`src/rtl/jpeg_pkg.sv`:
```
// Shared JPEG datapath types: coefficient word, parallel row, row-bank state.
package jpeg_pkg;

  localparam int unsigned COEF_W  = 48;
  localparam int unsigned ROW_LEN = 8;
  localparam int unsigned IDX_W   = 3;

  typedef logic [COEF_W-1:0] coef_t;

  // Element 0 is word a, element ROW_LEN-1 is word h.
  typedef coef_t [ROW_LEN-1:0] row_t;

  typedef enum logic {
    BANK_EMPTY = 1'b0,
    BANK_FULL  = 1'b1
  } bank_state_e;

endpackage

```
`src/rtl/row_bank.sv`:
```
// One parallel row register with load enable, full flag and an indexed word read port.
module row_bank
  import jpeg_pkg::*;
(
  input  logic             clk,
  input  logic             rst,
  input  logic             load,
  input  logic             clear,
  input  row_t             din,
  input  logic [IDX_W-1:0] idx,
  output coef_t            dout,
  output logic             full
);

  bank_state_e state, state_nxt;
  row_t        data;

  always_ff @(posedge clk or posedge rst) begin
    if (rst) state <= BANK_EMPTY;
    else     state <= state_nxt;
  end

  always_comb begin
    state_nxt = state;
    case (state)
      BANK_EMPTY: if (load)  state_nxt = BANK_FULL;
      BANK_FULL:  if (clear) state_nxt = BANK_EMPTY;
      default:    state_nxt = BANK_EMPTY;
    endcase
  end

  // Capture only into an empty bank so a row being read never changes underneath.
  always_ff @(posedge clk or posedge rst) begin
    if (rst)                              data <= '0;
    else if (load && state == BANK_EMPTY) data <= din;
  end

  assign dout = data[idx];
  assign full = (state == BANK_FULL);

endmodule

```
`src/rtl/row_ser.sv`:
```
// Row serializer: parallel row a..h in, one coefficient per cycle out.
// Define ROW_SER_PINGPONG_EN for two banks (accept next row while draining).
module row_ser #(
  parameter int unsigned COEF_W  = 48,
  parameter int unsigned ROW_LEN = 8
) (
  input  logic              clk,
  input  logic              rst,
  input  logic [COEF_W-1:0] a,
  input  logic [COEF_W-1:0] b,
  input  logic [COEF_W-1:0] c,
  input  logic [COEF_W-1:0] d,
  input  logic [COEF_W-1:0] e,
  input  logic [COEF_W-1:0] f,
  input  logic [COEF_W-1:0] g,
  input  logic [COEF_W-1:0] h,
  input  logic              in_valid,
  output logic              in_ready,
  output logic [COEF_W-1:0] y,
  output logic [2:0]        out_idx,
  output logic              out_last,
  output logic              out_valid,
  input  logic              out_ready,
  output logic              busy
);

  import jpeg_pkg::*;

  localparam logic [2:0] LAST_IDX = 3'(ROW_LEN - 1);

  row_t       row_in;
  logic       accept;
  logic       xfer;
  logic       last_xfer;
  logic [2:0] idx_q;

  assign row_in    = {h, g, f, e, d, c, b, a};
  assign accept    = in_valid & in_ready;
  assign xfer      = out_valid & out_ready;
  assign last_xfer = xfer & (idx_q == LAST_IDX);

`ifdef ROW_SER_PINGPONG_EN
  logic       wr_sel;
  logic       rd_sel;
  logic [1:0] full;
  logic [1:0] load;
  logic [1:0] clear;
  coef_t      word0;
  coef_t      word1;

  assign load  = {accept & wr_sel,    accept & ~wr_sel};
  assign clear = {last_xfer & rd_sel, last_xfer & ~rd_sel};

  row_bank u_bank0 (
    .clk(clk), .rst(rst), .load(load[0]), .clear(clear[0]),
    .din(row_in), .idx(idx_q), .dout(word0), .full(full[0])
  );

  row_bank u_bank1 (
    .clk(clk), .rst(rst), .load(load[1]), .clear(clear[1]),
    .din(row_in), .idx(idx_q), .dout(word1), .full(full[1])
  );

  always_ff @(posedge clk or posedge rst) begin
    if (rst) begin
      wr_sel <= 1'b0;
      rd_sel <= 1'b0;
    end else begin
      if (accept)    wr_sel <= ~wr_sel;
      if (last_xfer) rd_sel <= ~rd_sel;
    end
  end

  assign in_ready  = ~rst & ~(wr_sel ? full[1] : full[0]);
  assign out_valid = rd_sel ? full[1] : full[0];
  assign y         = rd_sel ? word1 : word0;
`else
  // Single bank: both selects are implicitly 0, so no select registers exist.
  logic  full;
  coef_t word0;

  row_bank u_bank0 (
    .clk(clk), .rst(rst), .load(accept), .clear(last_xfer),
    .din(row_in), .idx(idx_q), .dout(word0), .full(full)
  );

  assign in_ready  = ~rst & ~full;
  assign out_valid = full;
  assign y         = word0;
`endif

  always_ff @(posedge clk or posedge rst) begin
    if (rst)       idx_q <= '0;
    else if (xfer) idx_q <= idx_q + 3'd1;
  end

  assign out_idx  = idx_q;
  assign out_last = out_valid & (idx_q == LAST_IDX);
  assign busy     = |full;

endmodule

```
`config.mk`:
```
export PLATFORM = asap7
export DESIGN_NAME = row_ser
export DESIGN_NICKNAME = d
export VERILOG_FILES = /design/src/rtl/jpeg_pkg.sv /design/src/rtl/row_bank.sv /design/src/rtl/row_ser.sv
export SDC_FILE = /design/constraint.sdc
export NUM_CORES = 1
export LEC_CHECK = 0
export BUFFER_PORTS_ARGS = -buffer_cell BUFx2_ASAP7_75t_R
export CAP_MARGIN = 0
export CELL_PAD_IN_SITES_DETAIL_PLACEMENT = 1
export CELL_PAD_IN_SITES_GLOBAL_PLACEMENT = 2
export CORE_MARGIN = 1
export CORE_UTILIZATION = 28
export CORNER = BC
export DETAILED_ROUTE_END_ITERATION = 10
export PLACE_DENSITY = 0.66
export SLEW_MARGIN = 25
export SYNTH_ARGS = -nofsm -noshare
export SYNTH_HDL_FRONTEND = slang
export SYNTH_SLANG_ARGS = --single-unit
```
`constraint.sdc`:
```
# times in ps, capacitances in fF
create_clock -name clk -period 1500 [get_ports clk]
set_clock_uncertainty 15 [all_clocks]
set_input_delay 0 -clock clk [delete_from_list [all_inputs] [get_ports clk]]
set_output_delay 0 -clock clk [all_outputs]
set_load 1 [all_outputs]
```
==> results of run 1 <==
-- cells in the mapped netlist, drive strengths merged --
cell         n  share of area [%]
DFFASRHQN  388                 51
OA211      112                4.6
NAND2      496                 15
BUF        147                4.5
TIEHI        1              0.015
OR2          1              0.031
AOI221      20                1.4
AO21        81                2.5
AO22        20               0.92
AND2        87                2.7
OR3          2              0.061
INV        120                1.8
XNOR2        2               0.11
OR4         29                1.0
NOR2         1              0.031
OAI21        1              0.041
AND3         1              0.031
OA21       384                 14
-- power by group through the flow --
stage                     Sequential [mW]  Clock, mW  Combinational, mW
after floorplan                     0.882          0              0.835
after global placement              0.879          0               1.03
after detailed placement            0.881          0               1.04
after CTS                           0.873      0.305               1.17
after global routing                0.885      0.316               1.39
final                               0.874      0.301               1.33
-- timing repair --
| action | in CTS | in global routing |
|---|---|---|
| setup buffers | 0 | 0 |
| endpoints found under the hold margin | 449 | 472 |
| hold buffers | 588 | 705 |
-- stage by stage --
step	hold WS, ps	instances	util, %
global placement	1.44	2888	32.8
CTS	-79.4	3515	37.8
floorplan	-10.1	2280	-
detailed placement	1.47	2888	32.8
global route	-51.6	4228	43.1
finish	-46.3	4228	43.1
-- sequential cells by signal (all words and copies together) (netlist names) --
register,cells
u_bank0.full,1
out_idx,3
u_bank0.data,384
-- kinds of logic (layout without fill, tap and decap cells) --
group	Yosys count	in the layout	share of synthesized area, %
DFF	388	388	51.4
and+or+nand+nor	617	617	19.0
AOI/OAI and AO/OA	618	618	23.1
buffers and inverters	267	1919	6.33
xor gates and xnor gates	2	2	0.112
other	1	388	0.0153
-- final timing paths --
kind                                  start           endpoint  slack, ps  cells after the start
max in group asynchronous               rst  u_bank0.data[103]       1267                     12
setup / recovery               u_bank0.full   u_bank0.data[62]        974                     10
min in group asynchronous               rst         out_idx[1]         21                     10
setup reg to reg               u_bank0.full   u_bank0.data[62]        974                     10
hold / removal                     in_valid       u_bank0.full        -46                      5
hold reg to reg            u_bank0.data[18]   u_bank0.data[18]         44                      3
-- final cells by class --
class	instances	area, um^2	area share, %
flip-flops and latches	388	147	33.5
repair buffers	1760	131	29.9
tie cells	388	17.0	3.87
clock buffers	30	7.98	1.82
inverters	120	5.32	1.21
well taps	296	8.63	1.97
multi-input cells	1237	121	27.6
clock inverters	9	0.700	0.160
-- per-layer routing --
| layer | share of wire, % | wire length (um) | up-vias | GRT usage (%) |
|---|---|---|---|---|
| M1 | - | - | 9936 | - |
| M2 | 41 | 4110 | 14900 | 23.7 |
| M3 | 46 | 4640 | 1325 | 16.5 |
| M4 | 7.7 | 779 | 377 | 2.43 |
| M5 | 6.1 | 614 | 12 | 5.05 |
| M6 | 0.0099 | 1 | 0 | 0 |
| M7 | 0 | 0 | - | 0 |
-- worst reg2reg max path, delay by kind of cell (launching register included) --
family                 cells  stage delay (ps)
buffers and inverters      7              279
and+or+nand+nor            2              137
AOI/OAI and AO/OA          1               20
DFF                        1               57
==> impl_metrics.toml, run 1 <==
[floorplan]
ios = 443
num_rows = 118
initial_utilization_pct = 28.1
die_area_mm2 = 0.00115
core-area_mm2 = 0.00102
die_w_um = 34.0
die_h_um = 34.0

[timing]
period_needed_ps = 526
fmax_mhz = 1900
final_hold_viol_count = 361
slew_viol_final = 0
tightest_slew_ps = 235
relSlewSlack_pct = 26.7
tns_ps = 0
setup_ws_ps = 974
rsz0062_at_grt = "no"
period_share_pct = 35.1
setup_viol = 0
whs_ps = -46.3

[placed_design]
dp_hpwl_um = 6520
place_ws_ps = 981
io_buffers = 442
place_area_um2 = 333
gp_congestion = 0.580

[route]
wl_per_cell_um = 2.40
drtIter0Drc = 449
dr.pass1.iters = 4
drc = 0
via_count = 26500
final_antenna_net_count = 0
via_per_inst = 6.27
routed_wl_um = 10100

[cts]
cts.path.max_buffers = 3
cts_root_buffer = "BUFx8"
cts_tree = "built"
htree_levels = 1
ctsResizeCount = 0
clock_latency_ps = 75
cts_buffers = 23
cts.sinks = 388
clk_pin_slew_worst_paths_ps = 14

[global_routing]
grt_pass1_vias = 22400
grt_pass1_wl_um = 13600
grt-ovfl-total = 0
grt_max_degree = 127
grtUsageTotal_pct = 9.56

[power]
power.net_switching_uw = 856
intPower_mw = 1.64
pwr-share-clk_pct = 12.0
p_leak_nw = 235
power_mw = 2.50
p_seq_share_pct = 34.9
p_sw_share_pct = 34.2
power.density_mw_per_mm2 = 5700
comb_power_share_pct = 53.0
ir_drop_v = 0.00163

[critical_path]
crit_buf_inv = 7
path_cells = "INVx2, OR3x4, BUFx16f, BUFx6f, BUFx16f, BUFx6f, BUFx6f, NAND2x1, OA21x2, BUFx2"
worst_path_max_delay_cell = "DFFASRHQNx1"
critical_path_class = "register to register"
worst_ep_arrival_time_ps = 567
crit_required_ps = 1541
startpoint_type = "register"
critPathMaxStageDelay_ps = 57
crit_family = "buffers and inverters"
cpMostUsedCell = "BUFx6f"
path_max_fanout = 126
end_kind = "register"

[cells_and_area]
final_common_cell = "BUFx2"
syn2layout_area_growth_pct = 53.3
drive_above_1_share_pct = 60.8
final_nets = 4306
n_fill_cell = 6914
antennaDiodeCount = 0
postLayoutCellArea_um2 = 439
final_cell_mix = "BUFx2, NAND2x1, DFFASRHQNx1, TIEHIx1, OA21x2"

[logic_synthesis]
synth_cells = 1893
seq_area_frac_synth_pct = 51.4
yosys_warnings = 1
synth.distinct_cells = 23
synth_area_um2 = 286
avgSynthCellArea_um2 = 0.151
ys_ff_latch = 388

[run_status]
violations = "negative hold slack"
status = "finished, violations left"

[flow_run]
timing.max_cap.violations = 0

[hold_path]
hp-class = "input port to register"
Power figures use the tool's default switching activity.
==> inputs of run 2 (changes only) <==
Settings changed: ABC_AREA set to 1.
Clock period 1500 ps to 490 ps, I/O delays scaled along.
==> impl_metrics.toml, run 2 <==
[floorplan]
die_w_um = 35.3
num_rows = 123
die_area_mm2 = 0.00125
die_h_um = 35.3
initial_utilization_pct = 28.1
ios = 443
core-area_mm2 = 0.00110

[placed_design]
io_buffers = 442
place_ws_ps = 180
gp_congestion = 0.571
dp.cells = 3294
dp_hpwl_um = 7260

[critical_path]
startpoint_type = "register"
end_kind = "primary output"
cpMostUsedCell = "NOR2x1"
crit_buf_inv = 3
worst_path_max_delay_cell = "DFFASRHQNx1"
critPathMaxStageDelay_ps = 83
worst_ep_arrival_time_ps = 379
worstRegToRegCells = 7
r2r-end = "u_bank0.data[175]"
reg2reg_from = "u_bank0.full"
timing.reg2reg.setup_slack_ps = 139
crit_family = "buffers and inverters"
crit_required_ps = 475
path_cells = "INVx2, BUFx6f, AND2x2, NOR2x1, NOR2x1, NAND2x1, BUFx2"
path_max_fanout = 41
critical_path_class = "register to primary output"

[logic_synthesis]
synth_cells = 2272
synthFlopType = "DFFASRHQNx1"
yosys.area.top_type = "DFFASRHQNx1"
yosysMostFrequentCell = "NOR2x1"
seq_area_frac_synth_pct = 47.4
synth_area_leaders = "DFFASRHQNx1, NOR2x1, AO21x1, NAND2x1, OAI21x1"
avgSynthCellArea_um2 = 0.137
synth.distinct_cells = 23
yosys_warnings = 1
ys_async_sr_fraction_pct = 100
synth_top_cell_area_share_pct = 47.4
synth_area_um2 = 310
synth_common_cells = "NOR2x1, DFFASRHQNx1, AO21x1"
ys_ff_latch = 388

[cells_and_area]
syn2layout_area_growth_pct = 54.3
final_cell_mix = "BUFx2, NOR2x1, DFFASRHQNx1, TIEHIx1, AO21x1"
top_register = "u_bank0.data"
final_nets = 4881
antennaDiodeCount = 0
instances_no_fill = 4817
final_common_cell = "BUFx2"
drive_above_1_share_pct = 48.3
largest_reg_flops = 384
n_fill_cell = 7764

[route]
dr.pass1.iters = 4
final_antenna_net_count = 0
routed_wl_um = 11100
drtIter0Drc = 600
via_count = 29000
wl_per_cell_um = 2.30
via_per_inst = 6.02
drc = 0

[cts]
ctsHoldBuffers = 670
clock_latency_ps = 73
cts.path.max_buffers = 3
clk_pin_slew_worst_paths_ps = 20
postCtsSetupBuffers = 0
cts_tree = "built"
ctsResizeCount = 0
cts_root_buffer = "BUFx8"
htree_levels = 1
cts.sinks = 388
cts_buffers = 24

[hold_path]
holdCritStartpoint = "h[8]"
hold_end = "u_bank0.data[344]"
hp-class = "input port to register"
hold_depth = 5

[timing]
tightest_slew_ps = 217
rsz0062_at_grt = "no"
setup_ws_ps = 96.1
final_hold_viol_count = 322
fmax_mhz = 2540
setup_viol = 0
whs_ps = -46.2
period_share_pct = 80.4
period_needed_ps = 394
relSlewSlack_pct = 32.2
slew_viol_final = 0
tns_ps = 0

[power]
p_leak_nw = 241
p_seq_share_pct = 30.3
power.density_mw_per_mm2 = 17600
p_sw_share_pct = 39.6
power.net_switching_mw = 3.33
power_mw = 8.42
ir_drop_v = 0.00558
pwr-share-clk_pct = 11.6
intPower_mw = 5.09
comb_power_share_pct = 58.1

[global_routing]
grt-ovfl-total = 0
grt_pass1_vias = 24200
grtUsageTotal_pct = 9.53
grt_max_degree = 114
grt_pass1_wl_um = 14600

[run_status]
violations = "negative hold slack"
status = "finished, violations left"

[flow_run]
timing.max_cap.violations = 0
run 2: per-layer routing:
layer / GRT usage [%] / share of wire [%] / wire [um] / vias up
M7: 0 / 0 / 0 / -
M6: 0 / 0 / 0 / 0
M5: 2.79 / 4.2 / 465 / 0
M4: 1.72 / 7.3 / 812 / 309
M3: 16.8 / 46 / 5050 / 1437
M2: 25.8 / 43 / 4750 / 16100
M1: - / - / - / 11200
run 2: cell type report:
cell class	instances	area, um^2	area share, %
Sequential cell	388	147	30.7
Timing Repair Buffer	1964	147	30.6
Multi-Input combinational cell	1543	142	29.6
Tie cell	388	17.0	3.54
Tap cell	308	8.98	1.87
Clock buffer	35	8.89	1.86
Inverter	184	8.24	1.72
Clock inverter	7	0.612	0.128
run 2: cells by family after synthesis:
| kind of cell | synth area share (%) |
|---|---|
| compound gates | 19.3 |
| xor+xnor | 0.155 |
| buf+inv | 6.90 |
| other cells | 0.0141 |
| simple gates | 26.2 |
| flops | 47.4 |
run 2: worst max-delay path by stage:
stage                             to       start  cells past startpoint
floorplan           u_bank0.data[10]         rst                      8
global placement               y[13]  out_idx[0]                      6
detailed placement             y[11]  out_idx[0]                      6
CTS                            y[11]  out_idx[0]                      6
global route                   y[13]  out_idx[0]                      7
finish                         y[13]  out_idx[0]                      7
run 2: power groups by stage:
stage	combinational (mW)	clock, mW	sequential (mW)
6_report	4.90	0.977	2.55
5_1_grt	5.15	1.03	2.59
2_1_floorplan	3.17	0	2.49
3_3_place_gp	3.91	0	2.57
4_1_cts	4.38	0.996	2.55
3_5_place_dp	3.92	0	2.57
run 2: tightest hold or removal path, cell delays in order:
cell,delay [ps]
BUFx2,10
BUFx2,12
BUFx2,12
AO21x1,14
BUFx2,12
run 2: metrics by stage:
stage	util [%]	instance area (um^2)
floorplan	-	327
detailed placement	32.6	361
global placement	32.6	360
finish	43.4	479
CTS	37.9	419
global route	43.4	479
==> inputs of run 3 (changes only) <==
Clock period 490 ps to 380 ps, I/O delays scaled along.
==> impl_metrics.toml, run 3 (synthesis gave the netlist of run 2 again) <==
[run_status]
status = "finished, violations left"
violations = "negative hold slack"

[floorplan]
die_w_um = 35.3
ios = 443
initial_utilization_pct = 28.1
die_h_um = 35.3
core-area_mm2 = 0.00110
die_area_mm2 = 0.00125
num_rows = 123

[cells_and_area]
regArea_um2 = 147
final_common_cell = "BUFx2"
multi_input_area_um2 = 142
drive_above_1_share_pct = 48.5
final_cell_mix = "BUFx2, NOR2x1, DFFASRHQNx1, TIEHIx1, AO21x1"
antennaDiodeCount = 0
n_fill_cell = 7795
instances_no_fill = 4828
syn2layout_area_growth_pct = 54.5
final_nets = 4894
largest_reg_flops = 384
top_register = "u_bank0.data"

[cts]
cts_root_buffer = "BUFx8"
clock_latency_ps = 75
clk_pin_slew_worst_paths_ps = 14
cts.sinks = 388
cts_buffers = 24
cts_tree = "built"
cts.path.max_buffers = 3
postCtsSetupBuffers = 0
htree_levels = 1

[placed_design]
io_buffers = 442
dp.cells = 3306
gp_congestion = 0.548
dp_hpwl_um = 6790

[global_routing]
grt-ovfl-total = 0
grt_max_degree = 90
grt_pass1_vias = 24700
grtUsageTotal_pct = 9.03
grt_pass1_wl_um = 14100

[critical_path]
path_max_fanout = 65
worst_path_max_delay_cell = "DFFASRHQNx1"
end_kind = "primary output"
critical_path_class = "register to primary output"
r2r-end = "u_bank0.data[114]"
crit_required_ps = 365
critPathMaxStageDelay_ps = 48
worstRegToRegCells = 8
timing.reg2reg.setup_slack_ps = 78
crit_family = "buffers and inverters"
worst_ep_arrival_time_ps = 351
crit_buf_inv = 4
startpoint_type = "register"
reg2reg_from = "u_bank0.full"
path_cells = "BUFx6f, BUFx12f, BUFx16f, AND2x2, NOR2x1, OAI21x1, NAND2x1, BUFx2"

[hold_path]
hp-class = "input port to register"
hold_end = "u_bank0.data[68]"
hold_depth = 5
holdCritStartpoint = "b[20]"

[route]
drtIter0Drc = 560
routedLengthm2_um = 4310
wl_per_cell_um = 2.21
routed_wl_um = 10700
route.m3.wl_um = 5130
via_per_inst = 5.99
m4_length_um = 763
drc = 0
final_antenna_net_count = 0
maxUsedRoutingLayer = "M5"
dr.pass1.iters = 4
via_count = 28900

[timing]
rsz0062_at_grt = "no"
slew_viol_final = 0
whs_ps = -43.4
tightest_slew_ps = 234
relSlewSlack_pct = 27.0
period_share_pct = 96.4
period_needed_ps = 366
setup_viol = 0
final_hold_viol_count = 315
fmax_mhz = 2730
tns_ps = 0

[power]
p_leak_nw = 241
power.density_mw_per_mm2 = 22300
ir_drop_v = 0.00807

[flow_run]
timing.max_cap.violations = 0
## run 3: through the flow
stage | util (%) | total power [mW] | setup WS (ps) | instance area [um^2]
finish | 43.4 | 10.7 | 13.6 | 480
global route | 43.4 | 11.1 | 11.1 | 480
CTS | 38.0 | 10.1 | 30.7 | 420
detailed placement | 32.7 | 8.24 | 119 | 361
global placement | 32.7 | 8.19 | 122 | 361
floorplan | - | 7.29 | 12.6 | 327
## run 3: power by group
group	switching, mW	leakage, nW	total [mW]	internal, mW
logic	3.05	187	6.20	3.16
registers	0.608	44.7	3.25	2.64
clock network	0.580	9.04	1.25	0.668
## run 3: cell type report
| type | instances | share of cell area (%) |
|---|---|---|
| Timing Repair Buffer | 1977 | 30.6 |
| Inverter | 184 | 1.72 |
| Sequential cell | 388 | 30.7 |
| Tie cell | 388 | 3.54 |
| Tap cell | 308 | 1.87 |
| Multi-Input combinational cell | 1543 | 29.6 |
| Clock buffer | 38 | 1.91 |
| Clock inverter | 2 | 0.0395 |
## run 3: worst max-delay path by stage
stage / cells after the start / from / to / slack (ps)
after floorplan: 8 / rst / u_bank0.data[10] / 13
after CTS: 7 / out_idx[0] / y[29] / 31
after global routing: 7 / out_idx[0] / y[13] / 11
final: 8 / out_idx[0] / y[25] / 14
after detailed placement: 7 / out_idx[0] / y[29] / 119
after global placement: 7 / out_idx[0] / y[29] / 122
## run 3: layer usage
metal / vias up / track usage (%)
M1: 11200 / -
M6: 0 / 0
M7: - / 0
M3: 1425 / 17.1
M4: 314 / 1.68
M2: 16000 / 22.9
M5: 0 / 2.62
## run 3: worst min-delay path, cell delays in order
cell,delay (ps)
BUFx2,11
BUFx2,12
BUFx2,13
AO21x1,14
BUFx2,12
## run 3: timing repair
action / in CTS / in global routing
hold buffers: 671 / 808
endpoints found under the setup margin: 0 / 22
endpoints found under the hold margin: 706 / 388
resized for setup: 0 / 8
